[config.mk]
export PLATFORM = ihp-sg13g2
export DESIGN_NAME = shiftout_arbiter
export DESIGN_NICKNAME = d
export VERILOG_FILES = /design/src/rtl/shiftout_arbiter.sv
export SDC_FILE = /design/constraint.sdc
export NUM_CORES = 1
export LEC_CHECK = 0
export BUFFER_PORTS_ARGS = -buffer_cell sg13g2_buf_2
export CELL_PAD_IN_SITES_DETAIL_PLACEMENT = 1
export CELL_PAD_IN_SITES_GLOBAL_PLACEMENT = 1
export CORE_MARGIN = 22
export CORE_UTILIZATION = 36
export CTS_CLUSTER_SIZE = 4
export DETAILED_ROUTE_END_ITERATION = 6
export GPL_TIMING_DRIVEN = 1
export HOLD_SLACK_MARGIN = 0.03
export MAX_ROUTING_LAYER = Metal4
export PLACE_DENSITY_LB_ADDON = 0.1
export SLEW_MARGIN = 20
export SYNTH_ARGS = -nofsm -noshare
export SYNTH_HDL_FRONTEND = slang
export SYNTH_SLANG_ARGS = --single-unit
export TNS_END_PERCENT = 5
[constraint.sdc]
create_clock -name clk_in -period 0.98 [get_ports clk_in]
set_clock_uncertainty 0.1 [all_clocks]
set_input_delay 0.049 -clock clk_in [delete_from_list [all_inputs] [get_ports clk_in]]
set_output_delay 0.049 -clock clk_in [all_outputs]
set_load 0.02 [all_outputs]
[src/rtl/shiftout_arbiter.sv]
// shiftout_arbiter: round-robin arbiter feeding two requesters' 16-bit words to one shift-out engine.
// Optional macro SHIFTOUT_ARB_TIMEOUT_EN adds a WAIT_DONE timeout that aborts with timeout_out.
module shiftout_arbiter #(
    parameter int START_CYCLES   = 2,
    parameter int TIMEOUT_CYCLES = 255
) (
    input  logic        clk_in,
    input  logic        reset_n_in,
    input  logic        req0_in,
    input  logic        req1_in,
    input  logic [15:0] data0_in,
    input  logic [15:0] data1_in,
    output logic        ack0_out,
    output logic        ack1_out,
    output logic        so_start_out,
    output logic [15:0] so_bits_out,
    input  logic        so_done_in,
    output logic        busy_out,
    output logic        grant_out,
    output logic        timeout_out
);
    typedef enum logic [1:0] {IDLE, START, WAIT_DONE, ACK} state_t;

    localparam logic [3:0] SC = 4'(START_CYCLES);

    if (START_CYCLES < 1 || START_CYCLES > 15 || TIMEOUT_CYCLES < 1 || TIMEOUT_CYCLES > 255) begin : g_param_check
        $error("shiftout_arbiter: parameter out of range");
    end

    state_t     state;
    logic [3:0] cnt;
    logic       first;
    logic       last;
    logic       ready;
    logic       sel;
    logic       any_req;
`ifdef SHIFTOUT_ARB_TIMEOUT_EN
    localparam logic [7:0] TC = 8'(TIMEOUT_CYCLES);
    logic [7:0] tcnt;
`endif

    // Contention goes to whoever was not served last; a lone request always wins.
    always_comb begin
        any_req = req0_in | req1_in;
        sel     = (req0_in & req1_in) ? ~last : req1_in;
    end

    always_ff @(posedge clk_in or negedge reset_n_in) begin
        if (!reset_n_in) begin
            state        <= IDLE;
            cnt          <= '0;
            first        <= 1'b0;
            last         <= 1'b1;
            ready        <= 1'b0;
            ack0_out     <= 1'b0;
            ack1_out     <= 1'b0;
            so_start_out <= 1'b0;
            so_bits_out  <= '0;
            busy_out     <= 1'b0;
            grant_out    <= 1'b0;
            timeout_out  <= 1'b0;
`ifdef SHIFTOUT_ARB_TIMEOUT_EN
            tcnt         <= '0;
`endif
        end else begin
            // ready delays the first grant by one edge after reset release
            ready       <= 1'b1;
            ack0_out    <= 1'b0;
            ack1_out    <= 1'b0;
            timeout_out <= 1'b0;
            case (state)
                IDLE: if (ready && any_req) begin
                    state        <= START;
                    so_start_out <= 1'b1;
                    so_bits_out  <= sel ? data1_in : data0_in;
                    grant_out    <= sel;
                    busy_out     <= 1'b1;
                    cnt          <= 4'd1;
                end
                START: if (cnt == SC) begin
                    state        <= WAIT_DONE;
                    so_start_out <= 1'b0;
                    first        <= 1'b1;
`ifdef SHIFTOUT_ARB_TIMEOUT_EN
                    tcnt         <= 8'd1;
`endif
                end else begin
                    cnt <= cnt + 4'd1;
                end
                WAIT_DONE: begin
                    // done in the first WAIT_DONE cycle may be left over from the previous word
                    first <= 1'b0;
`ifdef SHIFTOUT_ARB_TIMEOUT_EN
                    tcnt  <= tcnt + 8'd1;
`endif
                    if (!first && so_done_in) begin
                        state    <= ACK;
                        ack0_out <= ~grant_out;
                        ack1_out <= grant_out;
                    end
`ifdef SHIFTOUT_ARB_TIMEOUT_EN
                    else if (tcnt == TC) begin
                        state       <= ACK;
                        ack0_out    <= ~grant_out;
                        ack1_out    <= grant_out;
                        timeout_out <= 1'b1;
                    end
`endif
                end
                ACK: begin
                    state    <= IDLE;
                    busy_out <= 1'b0;
                    last     <= grant_out;
                end
                default: state <= IDLE;
            endcase
        end
    end
endmodule

==> reports/qor.txt, run 1 <==
outcome - finished, violations left
violated checks - setup timing
Metal2 Wirelength - 3844 um
CP required - 980 ps
die height - 129.8 um
Mapped Nets - 155
Metal4 routed wirelength - 7 um
Tapcells - 0
placed cells - 191
Final Util - 56.77%
Clock H-tree levels - 3
worst slew pin tran - 226.8 ps
Starting Density - 37.26%
Initial DRT Pass Iterations - 4
# DRC - 0
io pins - 59
Slowest-stage cell, CP - dfrbpq_1
fin nets - 274
clock network latency to the later pin of the worst-skew pair - 220 ps
final hold violation count - 0
initial DRC count - 52
global-route wire length before repair - 9792 um
ANT cells - 0
Final Cycle Share - 107.2%
post-DR wirelength/cell - 27.52 um
CTS sink count - 30
Max Cap Violations - 0
Mean Syn Cell Area - 22.43 um^2
largest net degree at the start of global routing - 9
RSZ-0062 raised after global routing - yes
crit end category - flip-flop
Metal3 wire length - 2669 um
total grt overflow - 0
sequential element share of the synthesized area - 55.52%
core box area - 0.007105 mm^2
area of the multi-input gates - 0.001018 mm^2
most numerous cell in the Yosys netlist - dfrbpq_1
area fraction of the dominant cell type after synthesis - 55.52%
Slew Viols, Final - 0
critical path type - flip-flop to flip-flop
WL final - 6522 um
area leader, netlist - dfrbpq_1
yosys warns - 1
critical-path cell list - o21ai_1, buf_8, buf_1, mux2_2, mux2_1
synth top area cells - dfrbpq_1 (56%), mux2_1 (17%), mux2_2 (5.3%)
GRT Util Overall - 7.544%
Setup TNS - -416.7 ps
synthesized instance count - 118
Main synth FF type - dfrbpq_1
Via Count - 1234
IO buf count - 57
area grow syn2layout - 52.36%
Filler Cell Count - 443
final std cells w/o fill - 237
max-fanout violation count - 0
dpl ws - -54.39 ps
CP top delay family - multiplexers
die width - 129.8 um
f_max - 0.9522 GHz
Final setup viols - 16
min Tclk post-route - 1050 ps
Leak - 207.1 nW
slowest stage delay, CP - 180 ps
VDD IR max - 7.787 mV
Rows - 22
CTS tree - built
Top Layer Used - Metal4
Die Area - 0.01684 mm^2
Syn Std Cell Area - 0.002647 mm^2
initial antenna violation count - 0
clock root buffer - buf_4
Antenna Nets Post-Route - 0
crit start category - flip-flop
Detail Placement HPWL - 4627 um
Hold Path Class - input pin to flip-flop
Bufs on Longest Clock Path - 2
WP buf/inv - 2
vias per inst - 5.207
share of cells above drive strength 1 - 37.55%
PnR worst setup slack - -70.25 ps
Pwr Density - 1223 mW/mm^2
Synth cell types - 27
GPL Wtd Cong - 0.6767
CTS clk-pin slew, worst paths - 40 ps
TritonCTS Buffers - 9
relative slew slack - 90.96%
vias in the first global route - 1373
CP max FO - 7
Worst EP arrival - 1050 ps
Synth top cells by count - dfrbpq_1 (30), mux2_1 (25), o21ai_1 (11), nand2_1 (9), mux2_2 (7)
FF/Latch Area - 0.001470 mm^2
flops & latches, synth - 30
==> worst reg2reg max path: stages (launching register included) <==
cell	delay, ps
dfrbpq_1	180
o21ai_1	140
buf_8	130
buf_1	90
mux2_2	180
mux2_1	120
==> timing repair <==
item	4_1_cts	5_1_grt
hold endpoints to repair	20	1
endpoints found under the setup margin	16	27
resized for setup	3	6
setup buffers	1	2
hold buffers	31	1
pin swaps	2	2
==> cells by family after synthesis <==
family	after synthesis	share of synthesized area, %
buffers and inverters	12	6.306
DFF	30	55.52
and+or+nand+nor	25	8.636
AOI/OAI and AO/OA	14	4.935
muxes	32	22.41
xor gates and xnor gates	3	1.645
other	2	0.5483
==> layout make-up <==
type                            instances  area share, %
Sequential cell                        30          36.44
Timing Repair Buffer                  114          33.60
Multi-Input combinational cell         74          25.24
Clock buffer                            9          3.239
Inverter                                6         0.8547
Tie cell                                2         0.3599
Clock inverter                          2         0.2699
==> where the power goes <==
group / internal (mW) / total (mW) / switching (mW)
clock network: 0.341 / 0.646 / 0.305
registers: 2.38 / 2.59 / 0.210
logic: 0.931 / 1.70 / 0.767
total: 3.65 / 4.93 / 1.28
==> layer usage <==
layer	vias to the layer above	global-route usage, %
Metal1	672	-
Metal2	558	14.34
Metal3	4	8.105
Metal4	0	0
Metal5	-	-
==> sequential cells by signal (all words and copies together), names as in the netlist <==
register,count
last,1
busy_out,1
first,1
ready,1
state,2
ack0_out,1
so_bits_out,16
ack1_out,1
grant_out,1
cnt,4
so_start_out,1
==> per-stage QoR <==
step	instance area (um^2)	hold WS [ps]	total power, mW
final	4033	46.79	4.932
after global routing	4033	49.00	5.186
after CTS	3972	35.46	4.936
after detailed placement	3291	171.6	4.173
after global placement	3291	155.7	4.139
after floorplan	2647	46.01	3.562
==> cell usage in the layout, fill, tap and decap left out, types with 2 or more instances in the layout <==
cell type and n:
nor2_1 5, o21ai_1 11, xor2_1 2, nand3_1 2
mux2_1 25, mux2_2 7, buf_2 61, nand2_1 9
dlygate4sd3_1 32, a21oi_1 2, buf_1 14, nand3b_1 2
buf_4 10, dfrbpq_1 30, buf_8 5, inv_1 7
nor4_2 2
==> worst paths after layout <==
path | startpoint | to | slack, ps | cells past startpoint
min in group asynchronous | reset_n_in | so_bits_out[7] | 340 | 2
max in group asynchronous | reset_n_in | ack0_out | 140 | 3
hold / removal | data1_in[5] | so_bits_out[5] | 50 | 3
setup / recovery | last | so_bits_out[8] | -70 | 5
setup reg to reg | last | so_bits_out[8] | -70 | 5
hold reg to reg | busy_out | busy_out | 210 | 2
(Power assumes the default switching activity.)
==> inputs of run 2 (changes only) <==
CORE_MARGIN = unset   (was 22)
PLACE_DENSITY = 0.79   (was unset)
PLACE_DENSITY_LB_ADDON = unset   (was 0.1)
==> run 2 against run 1 <==
Against the previous run:
- the run still ends with setup timing unresolved
- core utilization decreased by 1.2 points
- global-route usage grew 1.3 points
- flip-flop and latch count stayed put
- critical path type unchanged
- critical endpoint is now so_bits_out[11]
==> reports/qor.txt, run 2 (synthesized netlist as in run 1, its figures left out) <==
crit start category - flip-flop
Leak - 211.0 nW
Worst EP arrival - 1030 ps
Largest register FFs - 16
die width - 120.8 um
Final Cycle Share - 104.6%
worst slew pin tran - 229.6 ps
Detail Placement HPWL - 4594 um
CP max FO - 8
post-DR wirelength/cell - 27.68 um
final hold violation count - 0
Biggest register - so_bits_out
initial antenna violation count - 0
Pwr Density - 1242 mW/mm^2
Die Area - 0.01458 mm^2
critical path type - flip-flop to flip-flop
dpl ws - -79.81 ps
CTS sink count - 30
GPL Wtd Cong - 0.7362
ANT cells - 0
outcome - finished, violations left
Via Count - 1247
clock root buffer - buf_4
area grow syn2layout - 49.14%
CP required - 980 ps
commonest cells after routing, fill and taps aside - buf_2 (62), dlygate4sd3_1 (33), dfrbpq_1 (30)
clock network latency to the later pin of the worst-skew pair - 220 ps
IO buf count - 57
Clock H-tree levels - 3
Largest regs - so_bits_out: 16 flops, cnt: 4 flops, state: 2 flops
die height - 120.8 um
vias in the first global route - 1370
Bufs on Longest Clock Path - 2
share of cells above drive strength 1 - 38.36%
most common cell after layout, fill and taps aside - buf_2
crit end category - flip-flop
RSZ-0062 raised after global routing - yes
Starting Density - 37.26%
vias per inst - 5.375
WL final - 6422 um
Max Cap Violations - 0
Rows - 22
CTS tree - built
Hold Path Class - input pin to flip-flop
Tapcells - 0
TritonCTS Buffers - 9
Tot Pwr - 4.903 mW
Slew Viols, Final - 0
max-fanout violation count - 0
relative slew slack - 90.84%
GRT Util Overall - 8.836%
# DRC - 0
violated checks - setup timing
io pins - 59
Initial DRT Pass Iterations - 3
largest net degree at the start of global routing - 9
Antenna Nets Post-Route - 0
VDD IR max - 9.165 mV
Final setup viols - 16
core box area - 0.007105 mm^2
PnR worst setup slack - -44.67 ps
f_max - 0.9759 GHz
min Tclk post-route - 1025 ps
fin nets - 269
initial DRC count - 35
Filler Cell Count - 447
global-route wire length before repair - 9878 um
CTS clk-pin slew, worst paths - 40 ps
total grt overflow - 0
run 2: worst paths after layout:
kind	to	slack [ps]	start	cells after the start
worst max-delay path	so_bits_out[11]	-40	last	5
max in group asynchronous	so_bits_out[13]	140	reset_n_in	3
min in group asynchronous	so_start_out	340	reset_n_in	2
worst min register to register	busy_out	210	busy_out	2
worst max register to register	so_bits_out[11]	-40	last	5
worst min-delay path	so_bits_out[13]	40	data1_in[13]	3
run 2: repair_timing:
item,4_1_cts,5_1_grt
setup buffers,0,2
pin swaps,0,2
endpoints found under the hold margin,24,2
gates resized for setup,1,8
setup endpoints to repair,17,21
hold buffers,30,3
run 2: final cells by class:
class | count | area, um^2 | share of cell area [%]
sequential | 30 | 1470 | 37.22
timing repair buffer | 109 | 1268 | 32.12
multi-input combinational | 74 | 1018 | 25.78
clock buffer | 9 | 130.6 | 3.309
inverter | 6 | 36.29 | 0.9191
tie | 2 | 14.52 | 0.3676
clock inverter | 2 | 10.89 | 0.2757
run 2: critical path: stages, from the launching register on:
cell and delay [ps]:
dfrbpq_1 180, o21ai_1 90, buf_2 130, buf_8 100, mux2_2 180, mux2_1 120
run 2: report_power, final:
part	switching, mW	internal, mW
clock network	0.287	0.341
logic	0.796	0.885
registers	0.215	2.38
total	1.30	3.60
run 2: stage by stage:
step	TNS [ps]	instance area, um^2	hold slack (ps)	utilization [%]	cells
after detailed placement	-1033	3202	153.2	45.07	186
after CTS	-1205	3845	16.01	54.11	227
after floorplan	0	2647	46.01	-	118
after global placement	-590.9	3202	148.0	45.07	186
after global routing	-1132	3948	33.88	55.57	232
final	-310.8	3948	38.33	55.57	232
run 2: per-layer routing:
layer	up-vias	wire [um]	global-route usage [%]
Metal1	656	-	-
Metal2	585	3663	17.14
Metal3	6	2750	9.243
Metal4	0	7	0
Metal5	-	0	-
==> inputs of run 3 (changes only) <==
ABC_AREA = 1   (was unset)
CORE_UTILIZATION = 35   (was 36)
PLACE_DENSITY = 0.81   (was 0.79)
==> run 3 against run 2 <==
Against the previous run:
- flip-flop and latch count stayed put
- largest power group unchanged
- critical path type unchanged
- first-iteration DRC count grew to 3.2 times the previous value
- combinational power is 3% higher
- area after synthesis is 7.4% higher
- register-to-register slack hardly changed
- sequential power hardly changed
- clock-buffer cell count stayed put
- global-route usage is 1.2 points higher
- the flow still finishes with violations (setup timing)
- sequential share of layout area is 3.0 points lower
==> reports/qor.txt, run 3 <==
Pwr Density - 1153 mW/mm^2
largest net degree at the start of global routing - 9
Tapcells - 0
TritonCTS Buffers - 9
CP required - 990 ps
VDD IR max - 7.005 mV
Rows - 23
Largest regs - so_bits_out: 16 flops, cnt: 4 flops, state: 2 flops
relative slew slack - 90.24%
placed cells - 268
min Tclk post-route - 1038 ps
GR Layer Usage Metal4 - 0%
synthesized instance count - 197
initial DRC count - 112
area leader, netlist - dfrbpq_1
clock network latency to the later pin of the worst-skew pair - 220 ps
clock root buffer - buf_4
yosys warns - 1
Synth cell types - 21
IO buf count - 57
Detail Placement HPWL - 5332 um
CTS sink count - 30
commonest cells after routing, fill and taps aside - nand2_1 (88), buf_2 (61), dlygate4sd3_1 (34)
post-DR wirelength/cell - 27.23 um
Slew Viols, Final - 0
Worst EP arrival - 1050 ps
synth top area cells - dfrbpq_1 (52%), nand2_1 (25%), nand3_1 (7.0%)
violated checks - setup timing
Metal3 wire length - 3269 um
Filler Cell Count - 560
max-fanout violation count - 0
Max Cap Violations - 0
Biggest register - so_bits_out
Largest register FFs - 16
critical path type - flip-flop to flip-flop
most numerous cell in the Yosys netlist - nand2_1
Bufs on Longest Clock Path - 2
FF/Latch Area - 0.001477 mm^2
vias per inst - 5.491
Slowest-stage cell, CP - dfrbpq_2
Switching Fraction - 30.27%
ANT cells - 0
Synth top cells by count - nand2_1 (98), dfrbpq_1 (30), nand3_1 (22), nor2_1 (9), inv_1 (8)
clock power share - 13.0%
Metal2 GRT Util - 20.73%
most frequent CP cell - nand2_1
outcome - finished, violations left
sequential element share of the synthesized area - 51.69%
Metal3 usage - 9.495%
Mean Syn Cell Area - 14.43 um^2
Via Count - 1779
PnR worst setup slack - -57.52 ps
Logic pwr share - 34.8%
Flop pwr share - 52.1%
grt peak-use layer - Metal2
global-route wire length before repair - 12220 um
Final setup viols - 1
Starting Density - 36.43%
GRT Util Overall - 10.02%
Metal4 routed wirelength - 460 um
io pins - 59
area fraction of the dominant cell type after synthesis - 51.69%
fin nets - 361
Leak - 214.4 nW
die height - 125.1 um
total grt overflow - 0
# DRC - 0
share of cells above drive strength 1 - 30.56%
slowest stage delay, CP - 190 ps
most common cell after layout, fill and taps aside - nand2_1
critical-path cell list - inv_2, nand2_2, nand2_2, buf_8, nand2_1, nand2_1, nand2_1, nand2_1
Psw - 1.507 mW
Metal2 Wirelength - 5094 um
Mapped Nets - 234
GPL Wtd Cong - 0.6671
CTS tree - built
Die Area - 0.01566 mm^2
CTS clk-pin slew, worst paths - 40 ps
area of the multi-input gates - 0.001223 mm^2
Final Cycle Share - 105.9%
WL final - 8824 um
Syn Std Cell Area - 0.002843 mm^2
P_int - 3.472 mW
flops & latches, synth - 30
area grow syn2layout - 51.95%
Clock H-tree levels - 3
final std cells w/o fill - 324
core box area - 0.007804 mm^2
worst slew pin tran - 244.8 ps
Main synth FF type - dfrbpq_1
dpl ws - -3.813 ps
crit start category - flip-flop
Initial DRT Pass Iterations - 4
crit end category - flip-flop
Hold Path Class - input pin to flip-flop
f_max - 0.9638 GHz
vias in the first global route - 1811
initial antenna violation count - 0
die width - 125.1 um
Antenna Nets Post-Route - 0
final hold violation count - 0
CP max FO - 6
==> run 3: per-stage QoR <==
stage	TNS [ps]	power, mW	cell area [um^2]	hold slack, ps	util, %
6_report	-57.52	4.980	4320	104.7	55.36
5_1_grt	-443.0	5.273	4320	124.3	55.36
4_1_cts	0	4.767	4135	76.61	52.99
3_5_place_dp	-3.813	4.035	3431	183.6	43.97
3_3_place_gp	0	3.977	3431	181.4	43.97
2_1_floorplan	0	3.416	2843	46.01	-
==> run 3: cell type report <==
| class | count | share of cell area [%] |
|---|---|---|
| inverters | 9 | 1.302 |
| tie cells | 2 | 0.3360 |
| clock inverters | 2 | 0.2520 |
| flip-flops and latches | 30 | 34.19 |
| clock buffers | 9 | 3.024 |
| repair buffers | 124 | 32.59 |
| multi-input cells | 148 | 28.31 |
==> run 3: critical path: cells and delay by family (launching register included) <==
family | cells | cell delay (ps)
simple gates | 6 | 480
flops | 1 | 190
buf+inv | 2 | 140
==> run 3: worst paths after layout <==
path / startpoint / to / slack (ps) / depth (start not counted)
max: last / so_bits_out[11] / -60 / 8
min: req0_in / state[0] / 100 / 5
max reg2reg: last / so_bits_out[11] / -60 / 8
min reg2reg: so_bits_out[6] / so_bits_out[6] / 200 / 2
max in group asynchronous: reset_n_in / cnt[3] / 120 / 3
min in group asynchronous: reset_n_in / so_bits_out[3] / 350 / 2
==> run 3: power by group through the flow <==
stage               combinational [mW]  sequential (mW)  clock, mW
finish                            1.73             2.60      0.649
global route                      1.91             2.64      0.722
CTS                               1.55             2.57      0.648
detailed placement                1.45             2.58          0
global placement                  1.41             2.57          0
floorplan                        0.684             2.73          0
==> run 3: cell families after synthesis <==
group                  Yosys count  synth area share, %
AO/OA/AOI/OAI                    7                2.489
XOR/XNOR                         1               0.5105
buffers and inverters           17                6.190
flip-flops                      30                51.69
other                            2               0.5105
AND/OR/NAND/NOR                140                38.61
==> run 3: routing by layer <==
| metal | vias to the layer above | part of all wire (%) |
|---|---|---|
| Metal5 | - | 0 |
| Metal4 | 0 | 5.2 |
| Metal3 | 62 | 37 |
| Metal2 | 828 | 58 |
| Metal1 | 889 | - |
==> run 3: timing repair <==
| action | CTS | global route |
|---|---|---|
| pin swaps | 1 | 6 |
| cloned | 0 | 0 |
| resized for setup | 3 | 24 |
| hold buffers | 34 | 0 |
| setup buffers | 0 | 12 |
| hold endpoints to repair | 22 | 0 |
| endpoints found under the setup margin | 8 | 19 |
